This run uses the IHP SG13G2 PDK with a modified .lib file. The gates' delay, capacitance and power values were changed, so the results differ from those of the original IHP SG13G2. The other PDK files (.lef, .gds, wire RC) are unchanged.

--- src/rtl/comparator_pkg.sv ---
// Shared definitions for the registered magnitude comparator.
// Relation bit positions are shared with downstream consumers.
package comparator_pkg;

  localparam int unsigned CMP_WIDTH_DEF = 1;

  localparam int unsigned REL_EQ = 0;
  localparam int unsigned REL_NE = 1;
  localparam int unsigned REL_GA = 2;
  localparam int unsigned REL_GB = 3;

  typedef logic [3:0] rel_t;

  function automatic rel_t pack_rel(
    input logic eq,
    input logic ga,
    input logic gb
  );
    rel_t r;
    r         = '0;
    r[REL_EQ] = eq;
    r[REL_NE] = ~eq;
    r[REL_GA] = ga;
    r[REL_GB] = gb;
    return r;
  endfunction

endpackage

--- src/rtl/comparator_cell.sv ---
// Combinational relation cell: equal, not-equal, A>B and B>A.
// SIGNED selects two's-complement or plain binary ordering.
module comparator_cell
  import comparator_pkg::*;
#(
  parameter int unsigned WIDTH  = CMP_WIDTH_DEF,
  parameter bit          SIGNED = 1'b0
) (
  input  logic [WIDTH-1:0] a_i,
  input  logic [WIDTH-1:0] b_i,
  output rel_t             rel_o
);

  logic eq;
  logic ga;
  logic gb;

  assign eq = (a_i == b_i);

  generate
    if (SIGNED) begin : g_signed
      assign ga = ($signed(a_i) > $signed(b_i));
      assign gb = ($signed(b_i) > $signed(a_i));
    end else begin : g_unsigned
      assign ga = (a_i > b_i);
      assign gb = (b_i > a_i);
    end
  endgenerate

  assign rel_o = pack_rel(eq, ga, gb);

endmodule

--- src/rtl/comparator_2bit_reg.sv ---
// Registered comparator: relation flags one cycle after a valid strobe.
// Flags hold while idle; o_valid marks a fresh result.
module comparator_2bit_reg
  import comparator_pkg::*;
#(
  parameter int unsigned WIDTH  = CMP_WIDTH_DEF,
  parameter bit          SIGNED = 1'b0
) (
  input  logic             i_clk,
  input  logic             i_rst,
  input  logic             i_valid,
  input  logic [WIDTH-1:0] i_a,
  input  logic [WIDTH-1:0] i_b,
  output logic             o_valid,
  output logic             o_equal,
  output logic             o_not_equal,
  output logic             o_great_a,
  output logic             o_great_b
);

  rel_t rel;
  rel_t rel_d;
  rel_t rel_q;
  logic valid_d;
  logic valid_q;

  comparator_cell #(
    .WIDTH (WIDTH),
    .SIGNED(SIGNED)
  ) u_cell (
    .a_i  (i_a),
    .b_i  (i_b),
    .rel_o(rel)
  );

  // Operands are ignored entirely when not valid.
  always_comb begin
    rel_d   = rel_q;
    valid_d = 1'b0;
    if (i_valid) begin
      rel_d   = rel;
      valid_d = 1'b1;
    end
  end

  always_ff @(posedge i_clk) begin
    if (i_rst) begin
      rel_q   <= '0;
      valid_q <= 1'b0;
    end else begin
      rel_q   <= rel_d;
      valid_q <= valid_d;
    end
  end

  assign o_valid     = valid_q;
  assign o_equal     = rel_q[REL_EQ];
  assign o_not_equal = rel_q[REL_NE];
  assign o_great_a   = rel_q[REL_GA];
  assign o_great_b   = rel_q[REL_GB];

endmodule

--- config.mk ---
export PLATFORM = ihp-sg13g2
export DESIGN_NAME = comparator_2bit_reg
export DESIGN_NICKNAME = d
export VERILOG_FILES = /design/src/rtl/comparator_pkg.sv /design/src/rtl/comparator_cell.sv /design/src/rtl/comparator_2bit_reg.sv
export SDC_FILE = /design/constraint.sdc
export NUM_CORES = 1
export LEC_CHECK = 0
export BUFFER_PORTS_ARGS = -buffer_cell sg13g2_buf_2
export CORE_AREA = 20 20 83 86
export CTS_BUF_LIST = sg13g2_buf_2
export DETAILED_ROUTE_END_ITERATION = 10
export DIE_AREA = 0 0 103 106
export HOLD_SLACK_MARGIN = 0.15
export LIB_FILES = /design/modified/sg13g2_stdcell_typ_1p20V_25C.lib
export PLACE_DENSITY = 0.3
export SLEW_MARGIN = 20
export SYNTH_ARGS = -nofsm -noshare
export SYNTH_HDL_FRONTEND = slang
export SYNTH_SLANG_ARGS = --single-unit
--- constraint.sdc ---
create_clock -name i_clk -period 0.8 [get_ports i_clk]
set_input_delay 0.16 -clock i_clk [delete_from_list [all_inputs] [get_ports i_clk]]
set_output_delay 0.16 -clock i_clk [all_outputs]
set_load 0.03 [all_outputs]
--- ihp-sg13g2_excerpts/config.mk ---
# Some lines of ihp-sg13g2/config.mk
# A value set with ?= is a default, which the design's own settings replace.
export DONT_USE_CELLS += \
sg13g2_lgcp_1 \
sg13g2_sighold \
sg13g2_slgcp_1 \
sg13g2_dfrbp_2
export CORE_MARGIN ?= 17.5
export PLACE_DENSITY ?= 0.65
export MIN_ROUTING_LAYER    ?= Metal2
export MAX_ROUTING_LAYER    ?= Metal5
--- ihp-sg13g2_excerpts/tech.lef ---
# Some lines of ihp-sg13g2/lef/sg13g2_tech.lef
LAYER Metal1
  TYPE ROUTING ;
  DIRECTION HORIZONTAL ;
  PITCH 0.42 ;
  WIDTH 0.16 ;
END Metal1
LAYER Metal2
  TYPE ROUTING ;
  DIRECTION VERTICAL ;
  PITCH 0.48 ;
  WIDTH 0.20 ;
END Metal2
LAYER Metal3
  TYPE ROUTING ;
  DIRECTION HORIZONTAL ;
  PITCH 0.42 ;
  WIDTH 0.20 ;
END Metal3
LAYER Metal4
  TYPE ROUTING ;
  DIRECTION VERTICAL ;
  PITCH 0.48 ;
  WIDTH 0.20 ;
END Metal4
LAYER Metal5
  TYPE ROUTING ;
  DIRECTION HORIZONTAL ;
  PITCH 0.42 ;
  WIDTH 0.20 ;
END Metal5
# Some lines of ihp-sg13g2/lef/sg13g2_stdcell.lef
SITE CoreSite
  CLASS CORE ;
  SIZE 0.48 BY 3.78 ;
END CoreSite
--- ihp-sg13g2_excerpts/setRC.tcl ---
# Some lines of ihp-sg13g2/setRC.tcl
# Resistance in kohm and capacitance in pF, per um of wire. Final timing uses extracted values instead.
set_layer_rc -layer Metal2 -resistance 2.53519E-03 -capacitance 1.69121E-04
set_layer_rc -layer Metal3 -resistance 1.54329E-03 -capacitance 1.82832E-04
set_layer_rc -layer Metal4 -resistance 6.31424E-04 -capacitance 1.66454E-04
set_layer_rc -layer Metal5 -resistance 6.84051E-04 -capacitance 8.57431E-05
set_wire_rc -signal -resistance 2.07259E-03 -capacitance 1.73072E-04
set_wire_rc -clock -resistance 2.48603E-03 -capacitance 1.44812E-04
--- ihp-sg13g2_excerpts/modified/cells.lib ---
/* modified .lib: these are not the original PDK's values */
/* An excerpt, not the whole library; the values are the modified ones that the flow read. Cells:
   for some kinds of gate, the type with the most instances after synthesis (run 1). It also covers
   part of the worst setup path after synthesis (run 1). Some of that path's arcs have their delay
   table, with only the index points near the path's slews and loads. Where several tables fit an
   arc's edges, the slowest sets its delay; tables that set no delay on this path are left out.
   Further tables are examples, with their first few index points only. Everything else is left out.
   */
/* /design/modified/sg13g2_stdcell_typ_1p20V_25C.lib (modified) */
library (sg13g2_stdcell_typ_1p20V_25C) {
  delay_model : table_lookup;
  capacitive_load_unit (1,pf);
  leakage_power_unit : "1pW";
  time_unit : "1ns";
  voltage_unit : "1V";
  nom_voltage : 1.2;
  power_lut_template (POWER_7x7ds1) {
    variable_1 : input_transition_time;
    variable_2 : total_output_net_capacitance;
  }
  lu_table_template (TIMING_DELAY_7x7ds1) {
    variable_1 : input_net_transition;
    variable_2 : total_output_net_capacitance;
  }
  power_lut_template (passive_POWER_7x1ds1) {
    variable_1 : input_transition_time;
  }
  cell (sg13g2_a21oi_1) {
    area : 9.072;
    cell_leakage_power : 57.2385;
    pin (Y) {
      direction : "output";
      function : "!((A1*A2)+B1)";
      max_capacitance : 0.3;
      internal_power () {
        related_pin : "B1";
        rise_power (POWER_7x7ds1) {
          index_1 ("0.0186, 0.0966, 0.174");
          index_2 ("0.001, 0.0234");
          values ( \
            "0.00224888, 0.00269757", \
            "0.00218927, 0.00244801", \
            "0.00234369, 0.00237125" \
          );
        }
      }
    }
    pin (A1) {
      direction : "input";
      capacitance : 0.00289336;
      rise_capacitance : 0.00286648;
      fall_capacitance : 0.00292024;
    }
    pin (A2) {
      direction : "input";
      capacitance : 0.00292751;
      rise_capacitance : 0.00297199;
      fall_capacitance : 0.00288303;
    }
    pin (B1) {
      direction : "input";
      capacitance : 0.00276316;
      rise_capacitance : 0.00283085;
      fall_capacitance : 0.00269548;
    }
  }
  cell (sg13g2_a21oi_2) {
    area : 14.5152;
    pin (Y) {
      direction : "output";
      function : "!((A1*A2)+B1)";
      max_capacitance : 0.6;
      timing () {
        related_pin : "A2";
        timing_sense : negative_unate;
        timing_type : combinational;
        cell_rise (TIMING_DELAY_7x7ds1) {
          index_1 ("0.0966, 0.174, 0.3294");
          index_2 ("0.001, 0.0468, 0.078");
          values ( \
            "0.116252, 0.323907, 0.457783", \
            "0.139912, 0.365103, 0.500348", \
            "0.170264, 0.437873, 0.581625" \
          );
        }
      }
    }
    pin (A1) {
      direction : "input";
      capacitance : 0.00558052;
      rise_capacitance : 0.00552779;
      fall_capacitance : 0.00563324;
    }
    pin (A2) {
      direction : "input";
      capacitance : 0.00583707;
      rise_capacitance : 0.00592451;
      fall_capacitance : 0.00574963;
    }
    pin (B1) {
      direction : "input";
      capacitance : 0.00541451;
      rise_capacitance : 0.00555038;
      fall_capacitance : 0.00527862;
    }
  }
  cell (sg13g2_dfrbpq_1) {
    area : 48.9888;
    cell_leakage_power : 250.153;
    pin (Q) {
      direction : "output";
      function : "IQ";
      max_capacitance : 0.3;
      timing () {
        related_pin : "CLK";
        timing_sense : non_unate;
        timing_type : rising_edge;
        cell_rise (TIMING_DELAY_7x7ds1) {
          index_1 ("0.0186, 0.0966, 0.174");
          index_2 ("0.001, 0.0234");
          values ( \
            "0.171943, 0.243712", \
            "0.213271, 0.285672", \
            "0.241507, 0.313775" \
          );
        }
      }
    }
    pin (CLK) {
      direction : "input";
      capacitance : 0.00252041;
      rise_capacitance : 0.00270211;
      fall_capacitance : 0.00230842;
      internal_power () {
        rise_power (passive_POWER_7x1ds1) {
          index_1 ("0.0186, 0.0966, 0.174");
          values ( \
            "0.00773276, 0.00746235, 0.00748083" \
          );
        }
      }
    }
    pin (D) {
      direction : "input";
      capacitance : 0.00129185;
      rise_capacitance : 0.00128267;
      fall_capacitance : 0.00130105;
    }
    pin (RESET_B) {
      direction : "input";
      capacitance : 0.00462886;
      rise_capacitance : 0.0046379;
      fall_capacitance : 0.00462133;
    }
    ff (IQ,IQN) {
      clear : "RESET_B'";
      clocked_on : "CLK";
      next_state : "D";
    }
  }
  cell (sg13g2_inv_1) {
    area : 5.4432;
    cell_leakage_power : 35.2818;
    pin (Y) {
      direction : "output";
      function : "!(A)";
      max_capacitance : 0.3;
      timing () {
        related_pin : "A";
        timing_sense : negative_unate;
        timing_type : combinational;
        cell_rise (TIMING_DELAY_7x7ds1) {
          index_1 ("0.0186, 0.0966, 0.174");
          index_2 ("0.001, 0.0234, 0.039");
          values ( \
            "0.0302301, 0.124798, 0.188361", \
            "0.0585551, 0.187247, 0.253343", \
            "0.0727052, 0.236714, 0.310518" \
          );
        }
      }
    }
    pin (A) {
      direction : "input";
      capacitance : 0.0029248;
      rise_capacitance : 0.00297758;
      fall_capacitance : 0.00287202;
    }
  }
  cell (sg13g2_nand2_1) {
    area : 7.2576;
    pin (Y) {
      direction : "output";
      function : "!(A*B)";
      max_capacitance : 0.3;
      timing () {
        related_pin : "B";
        timing_sense : negative_unate;
        timing_type : combinational;
        cell_fall (TIMING_DELAY_7x7ds1) {
          index_1 ("0.0966, 0.174");
          index_2 ("0.001, 0.0234");
          values ( \
            "0.0871538, 0.240988", \
            "0.107998, 0.286684" \
          );
        }
      }
    }
    pin (A) {
      direction : "input";
      capacitance : 0.00375171;
      rise_capacitance : 0.00380593;
      fall_capacitance : 0.00369749;
    }
    pin (B) {
      direction : "input";
      capacitance : 0.00387156;
      rise_capacitance : 0.00402484;
      fall_capacitance : 0.00371826;
    }
  }
  cell (sg13g2_nand2b_1) {
    area : 9.072;
    cell_leakage_power : 105.467;
    pin (Y) {
      direction : "output";
      function : "!(!A_N*B)";
      max_capacitance : 0.3;
      internal_power () {
        related_pin : "B";
        rise_power (POWER_7x7ds1) {
          index_1 ("0.0186, 0.0966, 0.174");
          index_2 ("0.001, 0.0234, 0.039");
          values ( \
            "0.00191486, 0.00205836, 0.00203381", \
            "0.00177926, 0.00193474, 0.00195738", \
            "0.00190147, 0.00187819, 0.00191249" \
          );
        }
      }
    }
    pin (A_N) {
      direction : "input";
      capacitance : 0.00291483;
      rise_capacitance : 0.00295373;
      fall_capacitance : 0.00287594;
    }
    pin (B) {
      direction : "input";
      capacitance : 0.00393298;
      rise_capacitance : 0.00408682;
      fall_capacitance : 0.00377915;
    }
  }
  cell (sg13g2_nor2b_1) {
    area : 9.072;
    cell_leakage_power : 88.5754;
    pin (Y) {
      direction : "output";
      function : "!(A+!B_N)";
      max_capacitance : 0.3;
      timing () {
        related_pin : "A";
        timing_sense : negative_unate;
        timing_type : combinational;
        cell_rise (TIMING_DELAY_7x7ds1) {
          index_1 ("0.0186, 0.0966");
          index_2 ("0.001, 0.0234, 0.039");
          values ( \
            "0.0381478, 0.181535, 0.278916", \
            "0.0629144, 0.219629, 0.317134" \
          );
        }
      }
    }
    pin (A) {
      direction : "input";
      capacitance : 0.003362;
      rise_capacitance : 0.00344699;
      fall_capacitance : 0.00327702;
    }
    pin (B_N) {
      direction : "input";
      capacitance : 0.00260582;
      rise_capacitance : 0.00264055;
      fall_capacitance : 0.0025711;
    }
  }
  cell (sg13g2_o21ai_1) {
    area : 9.072;
    cell_leakage_power : 60.7872;
    pin (Y) {
      direction : "output";
      function : "!((A1+A2)*B1)";
      max_capacitance : 0.3;
      timing () {
        related_pin : "A1";
        timing_sense : negative_unate;
        timing_type : combinational;
        cell_rise (TIMING_DELAY_7x7ds1) {
          index_1 ("0.0186, 0.0966, 0.174");
          index_2 ("0.001, 0.0234, 0.039");
          values ( \
            "0.0688467, 0.230336, 0.340914", \
            "0.0982087, 0.263713, 0.374582", \
            "0.117301, 0.292278, 0.403553" \
          );
        }
      }
    }
    pin (A1) {
      direction : "input";
      capacitance : 0.00360756;
      rise_capacitance : 0.00370667;
      fall_capacitance : 0.00350844;
    }
    pin (A2) {
      direction : "input";
      capacitance : 0.00357444;
      rise_capacitance : 0.00377447;
      fall_capacitance : 0.00337442;
    }
    pin (B1) {
      direction : "input";
      capacitance : 0.0034343;
      rise_capacitance : 0.00353059;
      fall_capacitance : 0.00333801;
    }
  }
  cell (sg13g2_tiehi) {
    area : 7.2576;
    cell_leakage_power : 40.0656;
    pin (L_HI) {
      direction : "output";
      function : "1";
    }
  }
  cell (sg13g2_xnor2_1) {
    area : 14.5152;
    cell_leakage_power : 151.918;
    pin (Y) {
      direction : "output";
      function : "!(A^B)";
      max_capacitance : 0.3;
      timing () {
        related_pin : "A";
        timing_sense : positive_unate;
        timing_type : combinational;
        when : "B";
        cell_rise (TIMING_DELAY_7x7ds1) {
          index_1 ("0.0186, 0.0966, 0.174");
          index_2 ("0.001, 0.0234, 0.039");
          values ( \
            "0.126889, 0.245171, 0.320442", \
            "0.180803, 0.300799, 0.37644", \
            "0.217683, 0.339611, 0.415545" \
          );
        }
      }
    }
    pin (A) {
      direction : "input";
      capacitance : 0.00567801;
      rise_capacitance : 0.00571153;
      fall_capacitance : 0.00564449;
    }
    pin (B) {
      direction : "input";
      capacitance : 0.00513919;
      rise_capacitance : 0.00516071;
      fall_capacitance : 0.00511768;
    }
  }
}
The following results are with the modified .lib, not the original.
; ---- Use of the excerpt's cells after synthesis (run 1)
[synth_cell_usage]
columns = cell, n, total_area_um2
row1 = dfrbpq_1, 5, 244.9
row2 = nand2b_1, 3, 27.2
row3 = a21oi_1, 2, 18.1
row4 = nor2b_1, 2, 18.1
row5 = a21oi_2, 1, 14.5
row6 = xnor2_1, 1, 14.5
row7 = o21ai_1, 1, 9.1
row8 = nand2_1, 1, 7.3
row9 = tiehi, 1, 7.3
row10 = inv_1, 1, 5.4
row11 = other types (1), 2, 25.4
row12 = total, 20, 391.9

; ---- Worst setup path after synthesis (run 1), arc by arc
; OpenSTA, ideal clock, no wires.
[synth_launch]
path_type = input port to flip-flop
input_arrival_ns = 0.1600
[synth_arcs]
columns = cell, arc, edge_in_out, input_slew_ns, load_cap_pF, arc_delay_ns, out_arrival_ns
row1 = xnor2_1, A->Y, rise->rise, 0.0000, 0.0040, 0.1300, 0.2900
row2 = nand2_1, B->Y, rise->fall, 0.1077, 0.0083, 0.1416, 0.4315
row3 = a21oi_2, A2->Y, fall->rise, 0.0983, 0.0013, 0.1181, 0.5496
[synth_path_end]
arrival_ns = 0.5496
required_time_ns = 0.6594
slack_ns = 0.1098

The following results are with the modified .lib, not the original.
==> results of run 1 <==
-- registers in the layout, summed over array words and instances (netlist names) --
signal,flops
o_valid,1
rel_q,4
-- area by class of cell --
type | instances | share of cell area
Sequential cell | 5 | 0.446
Inverter | 1 | 0.00990
Tie cell | 5 | 0.0660
Timing Repair Buffer | 11 | 0.175
Clock inverter | 1 | 0.00990
Clock buffer | 3 | 0.0495
Multi-Input combinational cell | 13 | 0.244
-- routing by layer --
layer / track usage / part of all wire / up-vias
Metal4: 0 / 0 / 0
Metal5: 0 / 0 / -
Metal3: 0.0293 / 0.68 / 0
Metal2: 0.0207 / 0.32 / 73
Metal1: - / - / 101
-- final timing paths --
kind | cells after the start | endpoint | startpoint | slack (ns)
setup / recovery | 1 | o_equal | rel_q[0] | 0.12
hold / removal | 2 | o_valid | i_rst | 0.17
setup reg to reg | 2 | rel_q[0] | rel_q[0] | 0.25
hold reg to reg | 2 | rel_q[1] | rel_q[1] | 0.37
-- power groups by stage --
stage | clock (uW) | combinational, uW | sequential (uW)
after floorplan | 0 | 17.8 | 265
final | 128 | 55.3 | 251
after CTS | 137 | 56.2 | 251
after detailed placement | 0 | 56.0 | 254
after global routing | 150 | 62.6 | 252
after global placement | 0 | 56.8 | 254
-- cell usage in the layout (no fill, tap or decap) --
master / instances
inv_1: 2
a21oi_2: 1
nor2b_1: 2
a21oi_1: 2
nand3b_1: 2
nand2_1: 1
xnor2_1: 1
buf_2: 12
o21ai_1: 1
buf_1: 2
tiehi: 5
nand2b_1: 3
dfrbpq_1: 5
-- per-stage QoR --
| stage | setup TNS (ns) | util | hold WS [ns] |
|---|---|---|---|
| 2_1_floorplan | 0 | - | 0.218 |
| 3_3_place_gp | -0.0515 | 0.137 | 0.358 |
| 3_5_place_dp | -0.0277 | 0.137 | 0.352 |
| 4_1_cts | 0 | 0.146 | 0.176 |
| 5_1_grt | 0 | 0.146 | 0.177 |
| 6_report | 0 | 0.146 | 0.174 |
-- logic make-up after synthesis --
group	after synthesis	synth area share
buffers and inverters	1	0.0139
AO/OA/AOI/OAI	4	0.106
flip-flops	5	0.625
AND/OR/NAND/NOR	8	0.199
other	1	0.0185
XOR/XNOR	1	0.0370
==> flow_summary_export.csv, run 1 <==
group,metric,value,unit
run_status,status,"finished, final reports clean",
routing,totalWireLength,825,um
placement,place.gp.congestion,0.511,
cts,postCtsSetupRepairBufs,0,
timing,setup_ws,0.116,ns
power,internal_power,335,uW
timing,tightest_slew,0.120,ns
cells_and_area,regArea,245,um^2
timing,worst_slew_margin_rel,0.952,
global_routing,grt_pass1_vias,222,
timing,max_freq,1460,MHz
run,maxCapViolCount,0,
floorplan,pin_count,10,
synth,synth_seq_cells,5,
routing,drc,0,
floorplan,die_area,10900,um^2
cts,htree_levels,1,
timing,report.final.slew_viol_count,0,
setup_path,cp_slowest_cell,"dfrbpq_1",
placement,dp.cells,35,
global_routing,grt_max_degree,9,
cells_and_area,final_nets,45,
synth,syn_area_per_cell,19.6,um^2
synth,synth.top_cells.by_count,"dfrbpq_1, nand2b_1, a21oi_1, nand3b_1, nor2b_1",
power,sw_frac_of_total,0.227,
global_routing,antenna_found_initial,0,
floorplan,die_w,103,um
floorplan,initial_core_util,0.104,
hold_path,hold_path.class,"primary input to flop",
cts,cts.sinks,5,
global_routing,grt.overflow.total,0,
setup_path,crit_type,"flop to output port",
floorplan,core_area,3770,um^2
routing,wl_metal4,0,um
power,leakage,0.139,uW
synth,synth_area,392,um^2
timing,finalWorstPathRequiredPeriod,0.684,ns
cells_and_area,n_fill_cell,285,
setup_path,cp_data_arrival_time,0.52,ns
synth,synth.area.top_cells,"dfrbpq_1, nand2b_1, nand3b_1, a21oi_1, nor2b_1",
power,p_comb_frac,0.127,
cts,insertion_delay,0.17,ns
floorplan,rows,16,
cts,cts_tree,"done",
cells_and_area,multi_input_area,134,um^2
routing,wl_metal2,265,um
cts,cts_resized,0,
setup_path,cp_cell_sequence,"buf_2",
synth,synth.most_common_cell,"dfrbpq_1",
setup_path,cp-end-kind,"output port",
cts,hold_buffers,0,
timing,fin_crit_sh,0.855,
placement,hpwl,680,um
setup_path,worst-path-buf-inv,1,
synth,yosys_warnings,1,
synth,ys_types,11,
placement,pre_cts_ws,-0.0272,ns
routing,wl_metal3,559,um
synth,seq_area_frac_synth,0.625,
cells_and_area,drive_above_1_share,0.333,
floorplan,dieHeight,106,um
routing,via_per_inst,4.46,
timing,drv_fanout,0,
setup_path,crit_required,0.64,ns
cts,root_buffer,"buf_2",
timing,hold_viol_final,0,
routing,vias,174,
cts,clk_path_buf_depth,2,
cells_and_area,area.growth.synth_to_final,40.3,%
routing,wl_per_cell,21.2,um
timing,fin_worst_skew,0,ns
power,power,434,uW
power,peakVddDrop,1120,uV
global_routing,grt_use_total,0.0129,
cts,clk_pin_slew_worst_paths,0.04,ns
floorplan,taps,0,
setup_path,cp_max_fo,2,
timing,final-setup-viol-count,0,
power,seqPwrFrac,0.578,
timing,rsz0062_at_grt,"no",
cells_and_area,antenna_cells,0,
setup_path,critPathTopFamily,"flip-flops",
routing,drt-pass1-iter-count,3,
synth,synth_cells,20,
power,netSwitchingPower,98.6,uW
cts,cts_buffers,3,
synth,synth_top_cell_by_area,"dfrbpq_1",
power,power_density,790,nW/um^2
placement,port_buffers,9,
routing,ant_nets,0,
cells_and_area,final_cells,39,
setup_path,setup.worst_path.start_class,"flop",
setup_path,slowest_delay,0.21,ns
synth,ys.flop_type,"dfrbpq_1",
global_routing,grt_first_pass_wirelength,1.38,mm
routing,drt_iter0_markers,12,
placement,dpl_cell_area,517,um^2
cells_and_area,final_area,550,um^2
power,pwr-share-clk,0.295,
synth,netlist.area_leader.share,0.625,
Note: power is estimated with default switching activity, not from simulation.
==> inputs of run 2 (changes only) <==
--- a/config.mk
+++ b/config.mk
@@ -6,10 +6,10 @@
 export NUM_CORES = 1
 export LEC_CHECK = 0
 export BUFFER_PORTS_ARGS = -buffer_cell sg13g2_buf_2
-export CORE_AREA = 20 20 83 86
+export CORE_AREA = 30 30 93 96
 export CTS_BUF_LIST = sg13g2_buf_2
 export DETAILED_ROUTE_END_ITERATION = 10
-export DIE_AREA = 0 0 103 106
+export DIE_AREA = 0 0 123 126
 export HOLD_SLACK_MARGIN = 0.15
 export LIB_FILES = /design/modified/sg13g2_stdcell_typ_1p20V_25C.lib
 export PLACE_DENSITY = 0.3
The following results are with the modified .lib, not the original.
==> run 2 against run 1 <==
  * Non-clock buffer count did not move
  * Total power rose by 0.32%
  * Clock power barely moved
  * Fmax fell by 0.68%
  * Sequential cell count did not move
  * Setup slack got worse by 0.0047 ns
  * Via count rose by 1.1%
  * Clock skew did not move
  * Final cell count did not move
  * Register-to-register slack got worse by 0.02 ns
  * First-iteration DRC count fell by 50%
  * Wire length rose by 9.6%
  * Critical path type unchanged
  * Highest routed layer unchanged
==> flow_summary_export.csv, run 2 (synthesis gave the netlist of run 1 again) <==
group,metric,value,unit
routing,wl_metal3,581,um
setup_path,cp_max_fo,2,
cts,clk_pin_slew_worst_paths,0.04,ns
floorplan,die_area,15500,um^2
timing,tightest_slew,0.127,ns
setup_path,cp-end-kind,"output port",
timing,rsz0062_at_grt,"no",
floorplan,pin_count,10,
setup_path,slowest_delay,0.22,ns
cts,cts_buffers,3,
routing,drc,0,
global_routing,grt_max_degree,9,
global_routing,grt.overflow.total,0,
cells_and_area,largest_register,"rel_q",
cells_and_area,final_cell_mix,"buf_2, dfrbpq_1, tiehi, nand2b_1",
floorplan,die_w,123,um
power,power,435,uW
cts,cts_resized,0,
setup_path,setup.worst_path.start_class,"flop",
run_status,status,"finished, final reports clean",
routing,drt_iter0_markers,6,
cells_and_area,drive_above_1_share,0.333,
hold_path,hold_path.class,"primary input to flop",
timing,worst_slew_margin_rel,0.949,
timing,drv_fanout,0,
cells_and_area,largest_register_ffs,4,
timing,report.final.slew_viol_count,0,
setup_path,cp_data_arrival_time,0.53,ns
global_routing,grt_pass1_vias,220,
timing,final-setup-viol-count,0,
floorplan,initial_core_util,0.0977,
routing,vias,176,
cts,postCtsSetupRepairBufs,0,
routing,totalWireLength,904,um
setup_path,cp_cell_sequence,"buf_2",
power,leakage,0.149,uW
routing,drt-pass1-iter-count,2,
cells_and_area,antenna_cells,0,
setup_path,crit_required,0.64,ns
cts,hold_buffers,0,
power,power_density,792,nW/um^2
timing,setup_ws,0.111,ns
routing,via_per_inst,4.51,
routing,wl_metal4,0,um
routing,ant_nets,0,
cts,htree_levels,1,
global_routing,grt_first_pass_wirelength,1.38,mm
setup_path,crit_type,"flop to output port",
cts,cts.sinks,5,
cts,insertion_delay,0.16,ns
placement,pre_cts_ws,-0.0411,ns
cts,clk_path_buf_depth,2,
power,peakVddDrop,1190,uV
timing,max_freq,1450,MHz
cells_and_area,n_fill_cell,306,
floorplan,taps,0,
timing,fin_crit_sh,0.861,
cells_and_area,final_nets,45,
placement,port_buffers,9,
cts,root_buffer,"buf_2",
floorplan,rows,17,
floorplan,core_area,4010,um^2
timing,hold_viol_final,0,
routing,wl_per_cell,23.2,um
cells_and_area,regArea,245,um^2
cells_and_area,multi_input_area,134,um^2
routing,wl_metal2,322,um
run,maxCapViolCount,0,
cells_and_area,final_common_cell,"buf_2",
setup_path,cp_slowest_cell,"dfrbpq_1",
cts,cts_tree,"done",
timing,fin_worst_skew,0,ns
global_routing,antenna_found_initial,0,
routing,highest_layer,"Metal3",
setup_path,critPathTopFamily,"flip-flops",
global_routing,grt_use_total,0.00966,
placement,dp.cells,35,
setup_path,worst-path-buf-inv,1,
floorplan,dieHeight,126,um
cells_and_area,area.growth.synth_to_final,40.3,%
cells_and_area,final_cells,39,
timing,finalWorstPathRequiredPeriod,0.689,ns
placement,place.gp.congestion,0.504,
[run 2: cell type report]
cell class / count / share of cell area
sequential: 5 / 0.446
multi-input combinational: 13 / 0.244
timing repair buffer: 11 / 0.175
tie: 5 / 0.0660
clock buffer: 3 / 0.0495
clock inverter: 1 / 0.00990
inverter: 1 / 0.00990
[run 2: layer usage]
layer,global-route usage,vias to the layer above
Metal4,0,0
Metal3,0.0225,0
Metal5,0,-
Metal2,0.0149,75
Metal1,-,101
[run 2: worst paths after layout]
kind / startpoint / to / slack [ns] / cells past startpoint
worst max-delay path: rel_q[0] / o_equal / 0.11 / 1
worst min-delay path: i_rst / o_valid / 0.17 / 2
worst max register to register: rel_q[3] / rel_q[3] / 0.23 / 2
worst min register to register: rel_q[1] / rel_q[1] / 0.38 / 2
[run 2: where the power goes]
group | total, uW | internal [uW] | switching [uW]
sequential | 251 | 247 | 4.24
combinational | 56.0 | 22.6 | 33.4
clock | 129 | 66.1 | 62.4
[run 2: per-stage QoR]
stage,hold slack (ns),utilization,setup TNS (ns),instance area [um^2]
after global routing,0.165,0.137,0,550
final,0.170,0.137,0,550
after detailed placement,0.347,0.129,-0.0568,517
after floorplan,0.218,-,0,421
after CTS,0.168,0.137,0,550
after global placement,0.352,0.129,-0.0841,517
==> inputs of run 3 (changes only) <==
--- a/config.mk
+++ b/config.mk
@@ -10,6 +10,7 @@
 export CTS_BUF_LIST = sg13g2_buf_2
 export DETAILED_ROUTE_END_ITERATION = 10
 export DIE_AREA = 0 0 123 126
+export GPL_TIMING_DRIVEN = 0
 export HOLD_SLACK_MARGIN = 0.15
 export LIB_FILES = /design/modified/sg13g2_stdcell_typ_1p20V_25C.lib
 export PLACE_DENSITY = 0.3
The following results are with the modified .lib, not the original.
==> run 3 against run 2 <==
  * Total power is 0.97% lower
  * Sequential share of layout area is 1.2 points higher
  * Global-route usage about the same
  * Final cell count shrank 5.1%
  * Combinational power decreased by 3.9%
  * Core utilization is 0.36 points lower
  * Critical path depth is 3 higher
  * Die area is the same
  * Design area down 2.6%
  * Via count down 8.5%
  * Sequential cell count did not move
  * Critical endpoint is now rel_q[0]
  * Largest cell class unchanged
==> flow_summary_export.csv, run 3 (synthesis gave the netlist of run 1 again) <==
group,metric,value,unit
cts,insertion_delay,0.16,ns
routing,wl_per_cell,23.6,um
global_routing,grt_first_pass_wirelength,1.28,mm
cts,clk_pin_slew_worst_paths,0.04,ns
floorplan,initial_core_util,0.0977,
power,sw_frac_of_total,0.225,
placement,dpl_cell_area,503,um^2
cells_and_area,largest_register,"rel_q",
placement,dp.cells,33,
timing,final-setup-viol-count,0,
timing,max_freq,1450,MHz
cells_and_area,area.growth.synth_to_final,36.6,%
hold_path,hold_path.class,"primary input to flop",
timing,fin_crit_sh,0.861,
timing,fin_worst_skew,0,ns
global_routing,grt_max_degree,9,
cells_and_area,regArea,245,um^2
global_routing,grt_pass1_vias,186,
routing,wl_metal4,0,um
power,seqPwrFrac,0.581,
setup_path,r2r-start,"rel_q[0]",
cells_and_area,final_cells,37,
routing,drt-pass1-iter-count,2,
routing,ant_nets,0,
global_routing,grt.overflow.total,0,
cts,postCtsSetupRepairBufs,0,
cells_and_area,largest_register_ffs,4,
cts,hold_buffers,0,
global_routing,grt_use_total,0.00934,
power,pwr-share-clk,0.294,
floorplan,die_w,123,um
cells_and_area,n_fill_cell,301,
timing,drv_fanout,0,
timing,finalWorstPathRequiredPeriod,0.689,ns
setup_path,setup.worst_path.start_class,"primary input",
run,maxCapViolCount,0,
power,netSwitchingPower,97.0,uW
floorplan,rows,17,
setup_path,reg2reg_depth,2,
cells_and_area,final_nets,43,
timing,worst_hold_slack,0.173,ns
floorplan,pin_count,10,
cts,htree_levels,1,
cells_and_area,final_area,535,um^2
global_routing,antenna_found_initial,0,
setup_path,cp_data_arrival_time,0.72,ns
power,internal_power,334,uW
power,power_density,806,nW/um^2
placement,place.gp.congestion,0.502,
cts,clk_path_buf_depth,2,
floorplan,core_area,4010,um^2
cells_and_area,utilization,0.133,
timing,report.final.slew_viol_count,0,
power,p_comb_frac,0.125,
cells_and_area,multi_input_area,134,um^2
routing,drt_iter0_markers,1,
setup_path,crit_type,"primary input to flop",
timing,rsz0062_at_grt,"no",
cts,cts.sinks,5,
power,peakVddDrop,3050,uV
timing,tightest_slew,0.131,ns
floorplan,dieHeight,126,um
cts,cts_resized,0,
setup_path,cp_max_fo,3,
setup_path,r2r_slack,0.25,ns
routing,via_per_inst,4.35,
routing,totalWireLength,875,um
setup_path,cp-end-kind,"flop",
floorplan,die_area,15500,um^2
routing,wl_metal2,312,um
setup_path,crit_required,0.83,ns
cells_and_area,drive_above_1_share,0.351,
cells_and_area,final_common_cell,"buf_2",
routing,wl_metal3,563,um
cells_and_area,final_cell_mix,"buf_2, dfrbpq_1, tiehi, nand2b_1",
cells_and_area,antenna_cells,0,
cts,root_buffer,"buf_2",
power,leakage,0.150,uW
placement,port_buffers,9,
cts,cts_buffers,3,
setup_path,timing.rr.end,"rel_q[0]",
hold_path,min_from,"i_rst",
cts,cts_tree,"done",
floorplan,taps,0,
setup_path,crit_start,"i_a",
hold_path,hold-path-endpoint,"o_valid",
timing,worst_slew_margin_rel,0.948,
routing,drc,0,
routing,vias,161,
hold_path,hold_depth,2,
run_status,status,"finished, final reports clean",
timing,hold_viol_final,0,
[run 3: cell types whose count changed in the layout (fill, tap and decap cells not counted)]
| cell | previous run | this run |
|---|---|---|
| buf_1 | 2 | 0 |
[run 3: layout make-up]
cell class / count / share of cell area
multi-input cells: 13 / 0.251
tie cells: 5 / 0.0678
clock buffers: 3 / 0.0508
inverters: 1 / 0.0102
clock inverters: 1 / 0.0102
repair buffers: 9 / 0.153
flip-flops and latches: 5 / 0.458
[run 3: power groups by stage]
stage	clock network [uW]	logic, uW	registers (uW)
finish	127	53.8	251
CTS	135	55.2	251
detailed placement	0	55.0	254
global placement	0	55.5	254
global route	143	60.0	252
floorplan	0	17.8	265
[run 3: how the worst max path moves through the flow]
stage | to | slack (ns)
floorplan | rel_q[0] | 0.11
global placement | rel_q[0] | -0.08
detailed placement | rel_q[0] | -0.07
CTS | o_equal | 0.1
global route | rel_q[0] | 0.04
finish | rel_q[0] | 0.11
[run 3: worst max-delay path, stage by stage]
cell     delay (ns)
buf_2          0.08
xnor2_1        0.17
nand2_1        0.18
a21oi_2        0.13
[run 3: through the flow]
stage / setup slack [ns] / setup TNS, ns / power, uW
after detailed placement: -0.0699 / -0.105 / 309
after global placement: -0.0750 / -0.122 / 309
after floorplan: 0.110 / 0 / 283
after global routing: 0.0418 / 0 / 455
after CTS: 0.0981 / 0 / 441
final: 0.111 / 0 / 431
[run 3: per-layer routing]
layer | track usage | up-vias | share of wire
Metal4 | 0 | 0 | 0
Metal3 | 0.0230 | 0 | 0.64
Metal1 | - | 97 | -
Metal5 | 0 | - | 0
Metal2 | 0.0128 | 64 | 0.36
